File: src/rtl/store_unit_if.sv
// Data-memory write bus between the store unit (master) and data memory (slave).
//   mem_req   master->slave  beat request, held until mem_ack
//   mem_we    master->slave  write strobe, mirrors mem_req
//   mem_addr  master->slave  word-aligned beat address
//   mem_wdata master->slave  lane-shifted write data, unselected lanes zero
//   mem_be    master->slave  byte enables, bit i = byte lane i
//   mem_ack   slave->master  one-cycle accept of the current beat
interface store_unit_if #(
  parameter int unsigned XLEN = 32
);
  logic            mem_req;
  logic            mem_we;
  logic [XLEN-1:0] mem_addr;
  logic [XLEN-1:0] mem_wdata;
  logic [3:0]      mem_be;
  logic            mem_ack;

  modport master (
    output mem_req, mem_we, mem_addr, mem_wdata, mem_be,
    input  mem_ack
  );

  modport slave (
    input  mem_req, mem_we, mem_addr, mem_wdata, mem_be,
    output mem_ack
  );
endinterface

File: src/rtl/store_unit.sv
// Store unit: takes one SB/SH/SW request from the core, computes byte enables
// and lane-shifted data, splits misaligned accesses into two aligned beats and
// runs the req/ack handshake to data memory with a per-beat timeout.
//   clk, rst_n   clock, asynchronous active-low reset
//   st_req       store request (sampled only when idle)
//   st_funct3    000 SB, 001 SH, 010 SW; anything else is illegal
//   st_addr      byte address
//   st_data      rs2 value; low byte/half/word is stored
//   st_busy      store in flight, core stalls
//   st_done      one-cycle pulse when the store has committed
//   st_err       one-cycle pulse on illegal funct3 or timeout
//   mem          data-memory write bus (master side)
module store_unit #(
  parameter int unsigned XLEN    = 32,
  parameter int unsigned TIMEOUT = 255
) (
  input  logic            clk,
  input  logic            rst_n,
  input  logic            st_req,
  input  logic [2:0]      st_funct3,
  input  logic [XLEN-1:0] st_addr,
  input  logic [XLEN-1:0] st_data,
  output logic            st_busy,
  output logic            st_done,
  output logic            st_err,
  store_unit_if.master    mem
);

  localparam int unsigned CNT_W = 8;

  typedef enum logic [1:0] {IDLE, BEAT0, BEAT1} state_t;

  state_t            state, state_d;
  logic [XLEN-1:0]   addr_q, addr_d;
  logic [XLEN-1:0]   data_q, data_d;
  logic [2:0]        f3_q, f3_d;
  logic [CNT_W-1:0]  cnt_q, cnt_d;

  logic              req_q, req_d;
  logic [XLEN-1:0]   maddr_q, maddr_d;
  logic [XLEN-1:0]   wdata_q, wdata_d;
  logic [3:0]        be_q, be_d;
  logic              busy_d, done_d, err_d;

  logic [XLEN-1:0]   src_addr, src_data, data_sel, base;
  logic [2:0]        src_f3;
  logic [1:0]        off;
  logic [3:0]        mask;
  logic [7:0]        be8;
  logic [2*XLEN-1:0] d64;
  logic              two_beat, legal_f3, timed_out;

  // Lane math: while idle it works on the incoming request, afterwards on the captured one
  always_comb begin
    src_addr = (state == IDLE) ? st_addr   : addr_q;
    src_data = (state == IDLE) ? st_data   : data_q;
    src_f3   = (state == IDLE) ? st_funct3 : f3_q;
    case (src_f3)
      3'b000:  mask = 4'b0001;
      3'b001:  mask = 4'b0011;
      default: mask = 4'b1111;
    endcase
    off      = src_addr[1:0];
    data_sel = src_data & {{8{mask[3]}}, {8{mask[2]}}, {8{mask[1]}}, {8{mask[0]}}};
    be8      = 8'({4'b0000, mask} << off);
    d64      = {{XLEN{1'b0}}, data_sel} << {off, 3'b000};
    base     = {src_addr[XLEN-1:2], 2'b00};
    two_beat = |be8[7:4];
  end

  assign legal_f3  = (st_funct3 == 3'b000) || (st_funct3 == 3'b001) || (st_funct3 == 3'b010);
  assign timed_out = (cnt_q == CNT_W'(TIMEOUT - 1));

  // Next state, captured request, timeout counter and next registered outputs
  always_comb begin
    state_d = state;
    addr_d  = addr_q;
    data_d  = data_q;
    f3_d    = f3_q;
    cnt_d   = CNT_W'(0);
    req_d   = 1'b0;
    maddr_d = XLEN'(0);
    wdata_d = XLEN'(0);
    be_d    = 4'b0000;
    done_d  = 1'b0;
    err_d   = 1'b0;

    case (state)
      IDLE: begin
        if (st_req) begin
          if (legal_f3) begin
            state_d = BEAT0;
            addr_d  = st_addr;
            data_d  = st_data;
            f3_d    = st_funct3;
          end else begin
            err_d = 1'b1;
          end
        end
      end
      BEAT0, BEAT1: begin
        // ack wins over expiry in the same cycle
        if (mem.mem_ack) begin
          if (state == BEAT0 && two_beat) begin
            state_d = BEAT1;
          end else begin
            state_d = IDLE;
            done_d  = 1'b1;
          end
        end else if (timed_out) begin
          state_d = IDLE;
          err_d   = 1'b1;
        end else begin
          cnt_d = cnt_q + CNT_W'(1);
        end
      end
      default: state_d = IDLE;
    endcase

    case (state_d)
      BEAT0: begin
        req_d   = 1'b1;
        maddr_d = base;
        be_d    = be8[3:0];
        wdata_d = d64[XLEN-1:0];
      end
      BEAT1: begin
        req_d   = 1'b1;
        maddr_d = base + XLEN'(4);
        be_d    = be8[7:4];
        wdata_d = d64[2*XLEN-1:XLEN];
      end
      default: ;
    endcase

    busy_d = (state_d != IDLE);
  end

  // State and output registers
  always_ff @(posedge clk or negedge rst_n) begin
    if (!rst_n) begin
      state   <= IDLE;
      addr_q  <= '0;
      data_q  <= '0;
      f3_q    <= '0;
      cnt_q   <= '0;
      req_q   <= 1'b0;
      maddr_q <= '0;
      wdata_q <= '0;
      be_q    <= '0;
      st_busy <= 1'b0;
      st_done <= 1'b0;
      st_err  <= 1'b0;
    end else begin
      state   <= state_d;
      addr_q  <= addr_d;
      data_q  <= data_d;
      f3_q    <= f3_d;
      cnt_q   <= cnt_d;
      req_q   <= req_d;
      maddr_q <= maddr_d;
      wdata_q <= wdata_d;
      be_q    <= be_d;
      st_busy <= busy_d;
      st_done <= done_d;
      st_err  <= err_d;
    end
  end

  assign mem.mem_req   = req_q;
  assign mem.mem_we    = req_q;
  assign mem.mem_addr  = maddr_q;
  assign mem.mem_wdata = wdata_q;
  assign mem.mem_be    = be_q;

endmodule

File: src/flat_wrapper.sv
// flat-port wrapper written by rule: the top's interface ports become plain ports
module store_unit_flat 
#(
  parameter int unsigned XLEN    = 32,
  parameter int unsigned TIMEOUT = 255
)
  (clk, rst_n, st_req, st_funct3, st_addr, st_data, st_busy, st_done, st_err, mem_mem_req, mem_mem_we, mem_mem_addr, mem_mem_wdata, mem_mem_be, mem_mem_ack);
  store_unit_if #(.XLEN(XLEN)) mem_i ();
  input  logic clk;
  input  logic rst_n;
  input  logic st_req;
  input  logic [2:0] st_funct3;
  input  logic [XLEN-1:0] st_addr;
  input  logic [XLEN-1:0] st_data;
  output logic st_busy;
  output logic st_done;
  output logic st_err;
  output wire logic [$bits(mem_i.mem_req)-1:0] mem_mem_req;
  output wire logic [$bits(mem_i.mem_we)-1:0] mem_mem_we;
  output wire logic [$bits(mem_i.mem_addr)-1:0] mem_mem_addr;
  output wire logic [$bits(mem_i.mem_wdata)-1:0] mem_mem_wdata;
  output wire logic [$bits(mem_i.mem_be)-1:0] mem_mem_be;
  input wire logic [$bits(mem_i.mem_ack)-1:0] mem_mem_ack;
  assign mem_mem_req = mem_i.mem_req;
  assign mem_mem_we = mem_i.mem_we;
  assign mem_mem_addr = mem_i.mem_addr;
  assign mem_mem_wdata = mem_i.mem_wdata;
  assign mem_mem_be = mem_i.mem_be;
  assign mem_i.mem_ack = mem_mem_ack;
  store_unit #(.XLEN(XLEN), .TIMEOUT(TIMEOUT)) u_core (.clk(clk), .rst_n(rst_n), .st_req(st_req), .st_funct3(st_funct3), .st_addr(st_addr), .st_data(st_data), .st_busy(st_busy), .st_done(st_done), .st_err(st_err), .mem(mem_i));
endmodule
File: config.mk
export PLATFORM = ihp-sg13g2
export DESIGN_NAME = store_unit_flat
export DESIGN_NICKNAME = d
export VERILOG_FILES = /design/src/rtl/store_unit_if.sv /design/src/rtl/store_unit.sv /design/src/flat_wrapper.sv
export SDC_FILE = /design/constraint.sdc
export NUM_CORES = 1
export LEC_CHECK = 0
export ABC_AREA = 1
export BUFFER_PORTS_ARGS = -buffer_cell sg13g2_buf_2
export CAP_MARGIN = 20
export CORE_MARGIN = 18
export CORE_UTILIZATION = 50
export CTS_CLUSTER_SIZE = 6
export DETAILED_ROUTE_END_ITERATION = 8
export PLACE_DENSITY = 0.81
export SYNTH_ARGS = -nofsm -noshare
export SYNTH_HDL_FRONTEND = slang
export SYNTH_SLANG_ARGS = --single-unit
File: constraint.sdc
create_clock -name clk -period 4.76 [get_ports clk]
set_clock_uncertainty 0.2 [all_clocks]
set_input_delay 1.428 -clock clk [delete_from_list [all_inputs] [get_ports clk]]
set_output_delay 1.428 -clock clk [all_outputs]
set_load 0.02 [all_outputs]
Word-level counts from Yosys, hierarchy flattened
Cells that the tools add are included.
{"block": "op_classes", "shifts": 2, "muxes": 25, "n_addsub": 2, "bitwise_logic": 1, "reduce_logical": 11, "n_eq_ne": 8}
{"op": "32-bit one-hot mux with 2 select lines", "count": 2}
{"op": "32-bit 2-to-1 mux", "count": 2}
{"op": "32-bit by 5-bit left shift with 64-bit output", "count": 1}
{"op": "32-bit by 3-bit adder with 32-bit output, second input constant", "count": 1}
{"op": "32-bit AND", "count": 1}
{"op": "8-bit 2-to-1 mux", "count": 3}
{"op": "4-bit one-hot mux with 2 select lines", "count": 2}
{"op": "2-bit 2-to-1 mux", "count": 5}
{"op": "8-bit by 1-bit adder with 8-bit output, second input constant", "count": 1}
{"op": "8-bit == test, second input constant", "count": 1}
{"op": "1-bit 2-to-1 mux", "count": 8}
{"op": "4-bit by 2-bit left shift with 8-bit output", "count": 1}
{"op": "3-bit by 1-bit == test with 1-bit output, second input constant", "count": 2}
{"op": "3-bit zero test", "count": 2}
{"op": "2-bit by 1-bit == test with 1-bit output, second input constant", "count": 2}
{"op": "2-bit == test, second input constant", "count": 2}
{"op": "2-bit one-hot mux with 2 select lines", "count": 1}
{"op": "2-bit OR reduction", "count": 2}
{"op": "4-bit OR reduction", "count": 1}
{"op": "3-bit by 2-bit == test with 1-bit output, second input constant", "count": 1}
{"op": "3-bit 2-to-1 mux", "count": 1}
{"op": "3-bit AND reduction", "count": 1}
{"op": "2-bit zero test", "count": 1}
{"op": "1-bit logical OR", "count": 2}
{"op": "other kinds (3)", "count": 3}
{"block": "word_totals", "out_inout_bits": 73, "in_bits": 71, "register_bits": 149}

Depth between registers and ports, before layout
Gate-level depths: netlist (run 1).
{"block": "logic_depth", "word_depth": 13, "mapped_depth": 19, "depth_no_buf": 17}

Worst setup path after synthesis (run 1)
No wires, ideal clock.
{"block": "synth_timing", "path_kind": "input-to-reg", "from": "input st_addr[4]", "to": "register u_core.maddr_q[30], in the netlist u_core.mem.mem_addr[30]", "path_slack_ns": 1.490, "t_required_ns": 4.437, "cell_stages": 14, "setup_ns": 0.123, "path_buffers": 1, "t_arrival_ns": 2.947, "path_cell_list": "nand2b_1 > o21ai_1 > nor3_2 > nand4_1 > nor3_2 > nand4_1 > buf_4 > nor3_2 > nand3_1 > nor2_2 > nand3_1 > nor2b_2 > nand2_1 > a21oi_1"}
{"block": "synth_via", "elab_chain_len": 3}
{"item": "start: declaration", "line": "flat_wrapper.sv:13", "text": "input logic [XLEN-1:0] st_addr;"}
{"item": "32-bit 2-to-1 mux", "line": "store_unit.sv:55", "text": "src_addr = (state == IDLE) ? st_addr : addr_q;"}
{"item": "32-bit by 3-bit adder with 32-bit output", "line": "store_unit.sv:129", "text": "maddr_d = base + XLEN'(4);"}
{"item": "32-bit one-hot mux with 2 select lines", "line": "store_unit.sv:120", "text": "case (state_d)"}
{"item": "named net u_core.maddr_d[30]", "line": "store_unit.sv:40", "text": "logic [XLEN-1:0] maddr_q, maddr_d;"}
{"item": "end signal: assignment", "line": "store_unit.sv:161", "text": "maddr_q <= maddr_d;"}
{"item": "end: declaration", "line": "store_unit.sv:40"}
The timed path passes the listed nets, and every way through them passes these cells.
A chain may end at the register's enable or synchronous reset.

Worst setup path in the final report (run 1)
{"block": "layout_timing", "from": "input st_addr[4]", "to": "register u_core.maddr_q[31], in the netlist u_core.mem.mem_addr[31]"}
Same word-level chain as after synthesis.

==> results of run 1 <==
==> power by group through the flow <==
| stage | Combinational (W) | Clock (W) | Sequential (W) |
|---|---|---|---|
| after floorplan | 0.000958 | 0 | 0.00259 |
| after global placement | 0.00153 | 0 | 0.00250 |
| after detailed placement | 0.00157 | 0 | 0.00252 |
| after CTS | 0.00158 | 0.00145 | 0.00250 |
| after global routing | 0.00176 | 0.00151 | 0.00254 |
| final | 0.00158 | 0.00145 | 0.00250 |
==> sequential cells by signal, summed over array words and instances (netlist names) <==
register              count
u_core.mem.mem_req        1
u_core.st_done            1
u_core.mem.mem_be         4
u_core.mem.mem_addr      30
u_core.st_err             1
u_core.addr_q            32
u_core.f3_q               3
u_core.data_q            32
u_core.state              2
u_core.mem.mem_wdata     32
u_core.cnt_q              8
==> metal layers <==
metal,global-route usage,part of all wire,vias up
Metal1,-,-,3329
Metal3,0.144,0.42,187
Metal5,0,0.00070,-
Metal4,0.00577,0.050,10
Metal2,0.237,0.53,2840
==> cells by family after synthesis <==
family / count (synthesis)
AND/OR/NAND/NOR: 360
AO/OA/AOI/OAI: 176
flip-flops: 146
buffers and inverters: 118
multiplexers: 36
XOR/XNOR: 3
other: 1
==> stage by stage <==
step / utilization / cell area, um^2 / worst slack [ps] / hold WS, ps / cells
after floorplan: - / 13100 / 1490 / 56.0 / 841
after global placement: 0.569 / 14600 / 1190 / 68.7 / 1016
after detailed placement: 0.569 / 14600 / 1080 / 68.9 / 1016
after CTS: 0.630 / 16200 / 1460 / 78.5 / 1079
after global routing: 0.630 / 16200 / 1200 / 88.4 / 1079
final: 0.630 / 16200 / 1430 / 77.3 / 1079
==> cell type report <==
type,count,area share
Clock buffer,49,0.0929
Multi-Input combinational cell,575,0.320
Clock inverter,14,0.00471
Sequential cell,146,0.442
Timing Repair Buffer,220,0.114
Tie cell,2,0.000897
Inverter,73,0.0248
==> worst min-delay path by stage <==
stage                         startpoint              to  slack (ps)  depth (start not counted)
after CTS                 u_core.f3_q[2]  u_core.f3_q[2]          80                          1
after global placement    u_core.f3_q[2]  u_core.f3_q[2]          70                          1
after global routing      u_core.f3_q[2]  u_core.f3_q[2]          90                          1
after detailed placement  u_core.f3_q[2]  u_core.f3_q[2]          70                          1
final                     u_core.f3_q[2]  u_core.f3_q[2]          80                          1
after floorplan           u_core.f3_q[2]  u_core.f3_q[2]          60                          1
==> layout by cell type, fill, tap and decap left out, drive strengths merged, types with 2 or more instances in the layout <==
cell	instances
dfrbpq	146
o21ai	108
nand3b	3
nor2	63
buf	269
nand3	42
nand2b	19
a22oi	9
a21oi	58
nand4	5
nor3	14
nor2b	21
tielo	2
xnor2	2
inv	87
mux2	36
nand2	189
==> impl_results.md, run 1 <==
* Routed WL per cell at around 25 um
* Critical path's slowest cell: nand4_1
* Synth top area share at 0.545
* IR drop worst, VDD at about 6.3 mV
* XOR/XNOR Fraction of Synth Area at 0.00332
* Drt total wl at approximately 27,000 um
* Critical path endpoint category: flop
* Yosys warnings at 1
* CTS tree: built
* Worst-path maximum fanout at 7
* # Post-CTS Setup Buffers at 0
* Clock Tree Buf Depth at 3
* RSZ-0062 raised after global routing: false
* Ys flop type: dfrbpq_1
* Largest family of logic cells by synthesized area: simple AND/OR/NAND/NOR gates
* Drc violations at 0
* Post-DP HPWL at about 21,000 um
* Reg2Reg Setup Slack at roughly 1800 ps
* Tap cells at 0
* Final Hold Vio Count at 0
* Syn avg cell area at between 15 and 20 um^2
* Area leader, netlist: dfrbpq_1
* Max_cap viols at 0
* Post-synthesis sequential area ratio at 0.545
* Initial Utilization at 0.511
* FP Rows at 42
* H-tree levels at 5
* GPL Wtd Cong at between 0.4 and 0.5
* Cells along the critical path: buf_2, nand2b_1, o21ai_1, nor3_2, nand4_1, nor3_2, nand4_1, buf_1, nor3_2, nand4_1, nor3_1, nand3_1, nand3_1, nand2_1
* Setup crit start: st_addr[4]
* CP peak stage delay at 220 ps
* Crit path kind: input port to flop
* Min-delay worst type: flop to flop
* Register bit count reported by yosys at roughly 150
* Metal4 WL at around 1400 um
* Critical path data arrival time at 3380 ps
* Crit path time final at about 3300 ps
* Clock slew at reported path FFs at 30 ps
* Largest net degree at the start of global routing at 17
* Sw Ratio at 0.289
* Failing checks: max-fanout violations
* Num CTS Buffers at roughly 50
* Post-synthesis compound-gate area fraction at 0.123
* Reg-to-reg startpoint: u_core.state[0]
* First-pass GRT wire length at between 40,000 and 50,000 um
* Tot Pwr at between 0.005 and 0.006 W
* Die Wd at around 200 um
* Most frequent cells after synthesis: nand2_1 (188), dfrbpq_1 (146), o21ai_1 (108)
* Capture point of the worst path: u_core.mem.mem_addr[31]
* Cell Int Power at between 0.003 and 0.004 W
* Share of cells above drive strength 1 at 0.185
* Reg2Reg Depth at 16
* Core area at between 20,000 and 30,000 um^2
* # resized after CTS at 0
* Post-synthesis cell count at 840
* Metal2 wire length at between 10,000 and 15,000 um
* Slew Limit Fails at 0
* # diodes at 0
* Die area at between 30,000 and 40,000 um^2
* FILL cells at around 1.3k
* Crit path depth at 14
* Crit path max-delay family: simple AND/OR/NAND/NOR gates
* Detailed Routing Iterations Pass 1 at 5
* Initial antenna violation count at 0
* Outcome: complete, but fails checks
* Multiplexer share of the synthesized area at 0.0498
* Unique cell type count in the Yosys netlist at 31
* Post-DRT Antenna Nets at 0
* Pins over their fanout limit at 1
* Top-count cell post-synth: nand2_1
* Vias per cell at 5.90
* Area of the multi-input gates at roughly 5200 um^2
* Via count at approximately 6.4k
* FF/Latch Area at 7150 um^2
* Clk pwr share at 0.262
* Combinational share of power at 0.286
* Io pins at 144
* Area grow syn2layout at 23.3%
* Max Clk Rate at between 300 and 400 MHz
* TritonCTS sink count at between 100 and 150
* WL Metal3 at about 12,000 um
* Nets at ~1.1k
* Port bufs at between 100 and 150
* Synth top area cells: dfrbpq_1 (54%), nand2_1 (10%), o21ai_1 (7.5%), mux2_1 (5.0%), a21oi_1 (4.0%)
* Setup TNS at 0 ps
* Post-synthesis simple-gate area fraction at 0.219
* Hold_buf cts at 0
* Critical path required time at between 4000 and 5000 ps
* Number of global-route vias before repair at 6,438
* Cell area after synthesis at approximately 13,000 um^2
* Lkg Pwr at roughly 700 nW
* Slew Limit Headroom at 0.759
* Initial DRC Count at roughly 390
* Worst-Skew Late Latency at 380 ps
* P_sw at between 0.0015 and 0.002 W
* Reg-to-Reg End: u_core.mem.mem_addr[31]
* Actual slew at the worst max-slew pin at ~600 ps
* Sequential power share at 0.452
* Clk root buf: buf_8
* PD cells at 342 nW/um^2
* Setup crit start kind: input port
* Total grt overflow at 0
* Overall routing resource usage at 0.0939
* Final setup vio count at 0
* Crit path buf inv count at 2
* Final period util at 0.699
* Height of the die at 198 um
(Power assumes the default switching activity.)
==> inputs of run 2 (changes only) <==
==> constraint.sdc (replaced) <==
create_clock -name clk -period 3.2 [get_ports clk]
set_clock_uncertainty 0.2 [all_clocks]
set_input_delay 0.96 -clock clk [delete_from_list [all_inputs] [get_ports clk]]
set_output_delay 0.96 -clock clk [all_outputs]
set_load 0.02 [all_outputs]
==> impl_results.md, run 2 (synthesized netlist as in run 1, its figures left out) <==
* Outcome: complete, but fails checks (unchanged)
* Failing checks: max-fanout violations (unchanged)
* Initial antenna violation count at 0 (unchanged)
* Finished Cell Area at 16,300 um^2 (was 16,200 um^2)
* Setup crit start: u_core.state[0] (was st_addr[4])
* FP Rows at 42 (unchanged)
* Number of global-route vias before repair at 6,379 (was 6,438)
* Overall routing resource usage at 0.0944 (was 0.0939)
* Metal2 wire length at 14,700 um (was 14,400 um)
* Critical path required time at 3240 ps (was 4810 ps)
* Die Wd at 198 um (unchanged)
* Slew Limit Fails at 0 (unchanged)
* Pins over their fanout limit at 1 (unchanged)
* Drc violations at 0 (unchanged)
* GPL Wtd Cong at 0.506 (was 0.494)
* Total grt overflow at 0 (unchanged)
* RSZ-0062 raised after global routing: false (unchanged)
* # Post-CTS Setup Buffers at 0 (unchanged)
* Hold path start: u_core.f3_q[2] (unchanged)
* Min-delay worst type: flop to flop (unchanged)
* Max_cap viols at 0 (unchanged)
* Clk pwr share at 0.260 (was 0.262)
* Clock Tree Buf Depth at 3 (unchanged)
* Num CTS Buffers at 49 (unchanged)
* Most common cell after layout, fill and taps aside: nand2_1 (unchanged)
* Worst-Skew Late Latency at 370 ps (was 380 ps)
* Critical path endpoint category: flop (unchanged)
* Initial DRC Count at 512 (was 391)
* PD cells at 506 nW/um^2 (was 342 nW/um^2)
* Cell Int Power at 0.00586 W (was 0.00393 W)
* Placed inst area at 14,700 um^2 (was 14,600 um^2)
* Hold slack at 73.8 ps (was 77.3 ps)
* Sw Ratio at 0.288 (was 0.289)
* Final worst-path setup slack at 397 ps (was 1430 ps)
* Vias per cell at 5.85 (was 5.90)
* Tap cells at 0 (unchanged)
* CTS tree: built (unchanged)
* IR drop worst, VDD at 19.2 mV (was 6.28 mV)
* Slew Limit Headroom at 0.858 (was 0.759)
* Crit path time final at ~2800 ps
* Setup TNS at 0 ps (unchanged)
* Post-DRT Antenna Nets at 0 (unchanged)
* Clock slew at reported path FFs at 20 ps (was 30 ps)
* Final Hold Vio Count at 0 (unchanged)
* Clk root buf: buf_8 (unchanged)
* Metal4 WL at 1360 um (unchanged)
* Port bufs at 141 (unchanged)
* Core area at 25,700 um^2 (unchanged)
* Drt total wl at 27,500 um (was 27,300 um)
* WL Metal3 at 11,500 um (about the same)
* Detailed Routing Iterations Pass 1 at 4 (was 5)
* Post-DP HPWL at 21,500 um (was 21,200 um)
* Worst-path maximum fanout at 8 (was 7)
* Share of cells above drive strength 1 at 0.185 (about the same)
* Final setup vio count at 0 (unchanged)
* Most frequent cells in the layout: nand2_1 (188), dfrbpq_1 (146), buf_2 (143), o21ai_1 (108), buf_1 (88) (was nand2_1 (188), dfrbpq_1 (146), buf_2 (141), o21ai_1 (108), inv_1 (85))
* Die area at 39,200 um^2 (unchanged)
* Layout Cells excl Fill at 1,090 (was 1,079)
* Sequential power share at 0.452 (about the same)
* First-pass GRT wire length at 42,800 um (was 42,500 um)
* Placed Cells at 1,027 (was 1,016)
* H-tree levels at 5 (unchanged)
* TritonCTS sink count at 146 (unchanged)
* Routed WL per cell at 25.3 um (about the same)
* Max Clk Rate at between 300 and 400 MHz
* Nets at 1,149 (was 1,138)
* Lkg Pwr at 699 nW (was 701 nW)
* Critical path data arrival time at 2840 ps (was 3380 ps)
* # diodes at 0 (unchanged)
* Crit path kind: flop to flop (was input port to flop)
* Via count at 6,372 (was 6,366)
* # resized after CTS at 0 (unchanged)
* Reg-to-reg startpoint: u_core.state[0] (unchanged)
* Initial Utilization at 0.511 (unchanged)
* Setup crit start kind: flop (was input port)
* Actual slew at the worst max-slew pin at 356 ps (was 603 ps)
* Place WS at 118 ps (was 1080 ps)
* Area grow syn2layout at 24.0% (was 23.3%)
* Final period util at 0.876
* Io pins at 144 (unchanged)
* Height of the die at 198 um (unchanged)
* Hold_buf cts at 0 (unchanged)
* Largest net degree at the start of global routing at 17 (unchanged)
* Combinational share of power at 0.289 (was 0.286)
* P_sw at 0.00237 W (was 0.00160 W)
run 2: cell count changes in the layout (fill, tap and decap cells not counted):
cell and change:
buf_1 +9, buf_2 +2
run 2: worst max-delay path: stages, from the launching register on:
cell and delay [ps]:
dfrbpq_1 240, nor2_2 170, buf_1 180, buf_1 160
buf_1 140, buf_1 160, buf_1 190, o21ai_1 150
nor4_1 330, nand3_1 220, nor2_2 100, nand3_1 180
nor2b_2 100, nand2_1 70, a21oi_1 80
run 2: layout make-up:
class,count,area (um^2)
Clock buffer,49,1500
Clock inverter,14,76.2
Fill cell,1320,9410
Inverter,73,401
Multi-Input combinational cell,575,5190
Sequential cell,146,7150
Tie cell,2,14.5
Timing Repair Buffer,231,1940
run 2: layer usage:
metal   track usage  vias up  share of wire
Metal1            -     3356              -
Metal2        0.241     2809           0.53
Metal3        0.143      204           0.42
Metal4      0.00509        3          0.049
Metal5            0        -        0.00087
run 2: worst paths after layout:
check / depth (start not counted) / slack, ps / endpoint
worst max-delay path: 14 / 400 / u_core.mem.mem_addr[30]
worst min-delay path: 1 / 70 / u_core.f3_q[2]
worst max register to register: 14 / 400 / u_core.mem.mem_addr[30]
worst min register to register: 1 / 70 / u_core.f3_q[2]
max in group asynchronous: 4 / 1460 / u_core.data_q[29]
min in group asynchronous: 1 / 610 / u_core.addr_q[3]
run 2: power by group through the flow:
stage | logic [W] | clock network [W] | registers, W
after detailed placement | 0.00235 | 0 | 0.00374
final | 0.00237 | 0.00214 | 0.00372
after global placement | 0.00229 | 0 | 0.00372
after CTS | 0.00237 | 0.00215 | 0.00372
after global routing | 0.00265 | 0.00225 | 0.00376
after floorplan | 0.00142 | 0 | 0.00386
run 2: per-stage QoR:
step,total power [W],utilization
2_1_floorplan,0.00528,-
6_report,0.00823,0.634
4_1_cts,0.00825,0.634
3_3_place_gp,0.00601,0.572
5_1_grt,0.00865,0.634
3_5_place_dp,0.00609,0.572
==> inputs of run 3 (changes only) <==
--- a/config.mk
+++ b/config.mk
@@ -5,14 +5,13 @@
 export SDC_FILE = /design/constraint.sdc
 export NUM_CORES = 1
 export LEC_CHECK = 0
-export ABC_AREA = 1
 export BUFFER_PORTS_ARGS = -buffer_cell sg13g2_buf_2
 export CAP_MARGIN = 20
 export CORE_MARGIN = 18
-export CORE_UTILIZATION = 50
+export CORE_UTILIZATION = 57
 export CTS_CLUSTER_SIZE = 6
 export DETAILED_ROUTE_END_ITERATION = 8
-export PLACE_DENSITY = 0.81
+export PLACE_DENSITY = 0.89
 export SYNTH_ARGS = -nofsm -noshare
 export SYNTH_HDL_FRONTEND = slang
 export SYNTH_SLANG_ARGS = --single-unit
==> impl_results.md, run 3 <==
* Failing checks: max-fanout violations (unchanged)
* Worst-path maximum fanout at 8 (unchanged)
* Setup crit start kind: flop (unchanged)
* Register bit count reported by yosys at 146 (unchanged)
* Synth top area share at 0.486 (was 0.545)
* Initial Utilization at 0.578 (was 0.511)
* Most frequent cells after synthesis: mux2_1 (147), dfrbpq_1 (146), and2_1 (57) (was nand2_1 (188), dfrbpq_1 (146), o21ai_1 (108))
* CP peak stage delay at 410 ps (was 330 ps)
* Ys flop type: dfrbpq_1 (unchanged)
* Max Clk Rate at 399 MHz (was 357 MHz)
* Clock Tree Buf Depth at 3 (unchanged)
* Die Wd at 197 um (was 198 um)
* Yosys warnings at 1 (unchanged)
* Worst-Skew Late Latency at 370 ps (about the same)
* Io pins at 144 (unchanged)
* Global route hottest layer: Metal2 (unchanged)
* Final period util at 0.784 (was 0.876)
* CTS tree: built (unchanged)
* Unique cell type count in the Yosys netlist at 37 (was 31)
* GPL Wtd Cong at 0.514 (was 0.506)
* Via count at 6,821 (was 6,372)
* Core area at 25,500 um^2 (was 25,700 um^2)
* Syn avg cell area at 18.9 um^2 (was 15.6 um^2)
* Die area at 38,700 um^2 (was 39,200 um^2)
* Clock slew at reported path FFs at 20 ps (about the same)
* Post-synthesis cell count at 778 (was 840)
* TritonCTS sink count at 146 (unchanged)
* # Post-CTS Setup Buffers at 0 (unchanged)
* Most frequent cells in the layout: mux2_1 (147), buf_2 (146), dfrbpq_1 (146), buf_1 (86), and2_1 (57) (was nand2_1 (188), dfrbpq_1 (146), buf_2 (143), o21ai_1 (108), buf_1 (88))
* Crit path time final at 2510 ps (was 2800 ps)
* Lkg Pwr at 648 nW (was 699 nW)
* Actual slew at the worst max-slew pin at 391 ps (was 356 ps)
* Critical path required time at 3240 ps (about the same)
* Area grow syn2layout at 18.8% (was 24.0%)
* Cell area after synthesis at 14,700 um^2 (was 13,100 um^2)
* Cells along the critical path: or2_1, buf_1, buf_1, mux2_2, nand3_1, nor4_2, a221oi_1, or4_1 (was nor2_2, buf_1, buf_1, buf_1, buf_1, buf_1, o21ai_1, nor4_1, nand3_1, nor2_2, nand3_1, nor2b_2, nand2_1, a21oi_1)
* Vias per cell at 6.79 (was 5.85)
* Critical path's slowest cell: nor4_2 (was nor4_1)
* # diodes at 0 (unchanged)
* Share of cells above drive strength 1 at 0.202 (was 0.185)
* Routed WL per cell at 31.3 um (was 25.3 um)
* Area leader, netlist: dfrbpq_1 (unchanged)
* Metal4 usage at 0.00528 (was 0.00509)
* Metal2 GRT Util at 0.265 (was 0.241)
* Critical path endpoint category: flop (unchanged)
* Max_cap viols at 0 (unchanged)
* First-pass GRT wire length at 48,000 um (was 42,800 um)
* Port bufs at 141 (unchanged)
* Final worst-path setup slack at 693 ps (was 397 ps)
* Number of global-route vias before repair at 6,973 (was 6,379)
* Final setup vio count at 0 (unchanged)
* H-tree levels at 5 (unchanged)
* PD cells at 411 nW/um^2 (was 506 nW/um^2)
* Top-count cell post-synth: mux2_1 (was nand2_1)
* Placed Cells at 942 (was 1,027)
* Crit path kind: flop to flop (unchanged)
* Nets at 1,064 (was 1,149)
* Min-delay worst type: flop to flop (unchanged)
* Finished Cell Area at 17,500 um^2 (was 16,300 um^2)
* Layout Cells excl Fill at 1,005 (was 1,090)
* Post-DRT Antenna Nets at 0 (unchanged)
* Slew Limit Fails at 0 (unchanged)
* # resized after CTS at 0 (unchanged)
* Initial DRC Count at 595 (was 512)
* Outcome: complete, but fails checks (unchanged)
* Hold_buf cts at 0 (unchanged)
* Place WS at 403 ps (was 118 ps)
* Initial antenna violation count at 0 (unchanged)
* Final Hold Vio Count at 0 (unchanged)
* Crit path max-delay family: simple AND/OR/NAND/NOR gates (unchanged)
* Drc violations at 0 (unchanged)
* Slew Limit Headroom at 0.844 (was 0.858)
* Critical path data arrival time at 2550 ps (was 2840 ps)
* Pins over their fanout limit at 1 (unchanged)
* Num CTS Buffers at 49 (unchanged)
* Drt total wl at 31,400 um (was 27,500 um)
* CP dominant cell by count: buf_1 (unchanged)
* Clk root buf: buf_8 (unchanged)
* Total grt overflow at 0 (unchanged)
* Largest net degree at the start of global routing at 17 (unchanged)
* Tap cells at 0 (unchanged)
* Setup TNS at 0 ps (unchanged)
* Post-DP HPWL at 23,700 um (was 21,500 um)
* Height of the die at 197 um (was 198 um)
* FP Rows at 42 (unchanged)
* Most common cell after layout, fill and taps aside: mux2_1 (was nand2_1)
* Metal3 Usage GRT at 0.169 (was 0.143)
* IR drop worst, VDD at 12.5 mV (was 19.2 mV)
* Placed inst area at 15,900 um^2 (was 14,700 um^2)
* Detailed Routing Iterations Pass 1 at 5 (was 4)
* RSZ-0062 raised after global routing: false (unchanged)
* Crit path buf inv count at 2 (was 5)
* Post-synthesis sequential area ratio at 0.486 (was 0.545)
* Synth top area cells: dfrbpq_1 (49%), mux2_1 (18%), and2_1 (3.5%), o21ai_1 (3.3%), nand4_1 (3.1%) (was dfrbpq_1 (54%), nand2_1 (10%), o21ai_1 (7.5%), mux2_1 (5.0%), a21oi_1 (4.0%))
* Overall routing resource usage at 0.107 (was 0.0944)
run 3: changes by cell type after synthesis, moves of 37 or more:
cell and change:
nand4_1 +37, o21ai_1 -54, mux2_1 +111, inv_1 -60, nand2_1 -149, and2_1 +56
run 3: layout make-up:
class                   instances  area (um^2)
fillers                      1094         7990
clock buffers                  49         1500
clock inverters                14         76.2
inverters                      12         70.8
multi-input cells             550         6700
repair buffers                232         1950
tie cells                       2         14.5
flip-flops and latches        146         7150
run 3: stage by stage:
step                      total power [W]   util  hold slack [ps]
after detailed placement          0.00501  0.624             67.6
after floorplan                   0.00456      -             54.5
after global routing              0.00744  0.686             85.0
after global placement            0.00496  0.624             70.8
after CTS                         0.00717  0.686             75.1
final                             0.00719  0.686             74.8
run 3: final timing paths:
path | to | cells after the start | slack, ps | startpoint
max reg2reg | u_core.mem.mem_addr[27] | 8 | 690 | u_core.state[0]
max in group asynchronous | u_core.addr_q[5] | 4 | 1320 | rst_n
max | u_core.mem.mem_addr[27] | 8 | 690 | u_core.state[0]
min | u_core.f3_q[2] | 1 | 70 | u_core.f3_q[2]
min in group asynchronous | u_core.data_q[0] | 2 | 770 | rst_n
min reg2reg | u_core.f3_q[2] | 1 | 70 | u_core.f3_q[2]
run 3: layer usage:
metal | share of wire | wire length, um
Metal3 | 0.45 | 14000
Metal5 | 0.0030 | 94
Metal4 | 0.051 | 1590
Metal2 | 0.50 | 15700
run 3: logic make-up (layout without fill, tap and decap cells):
family / count (synthesis) / count (layout) / synth area share
muxes: 150 / 150 / 0.185
other: 1 / 2 / 0.000494
and+or+nand+nor: 250 / 250 / 0.159
buffers and inverters: 81 / 307 / 0.0575
AOI/OAI and AO/OA: 125 / 125 / 0.0864
xor gates and xnor gates: 25 / 25 / 0.0247
DFF: 146 / 146 / 0.486
run 3: worst reg2reg max path, stage delays in order (launching register included):
cell and delay [ps]:
dfrbpq_1 270, or2_1 220, buf_1 200, buf_1 230
mux2_2 190, nand3_1 320, nor4_2 410, a221oi_1 150
or4_1 210
run 3: where the power goes:
part	switching, W	total, W	internal [W]
Clock	0.000649	0.00214	0.00149
Sequential	0.000176	0.00330	0.00312
Combinational	0.000955	0.00174	0.000788
Total	0.00178	0.00719	0.00540
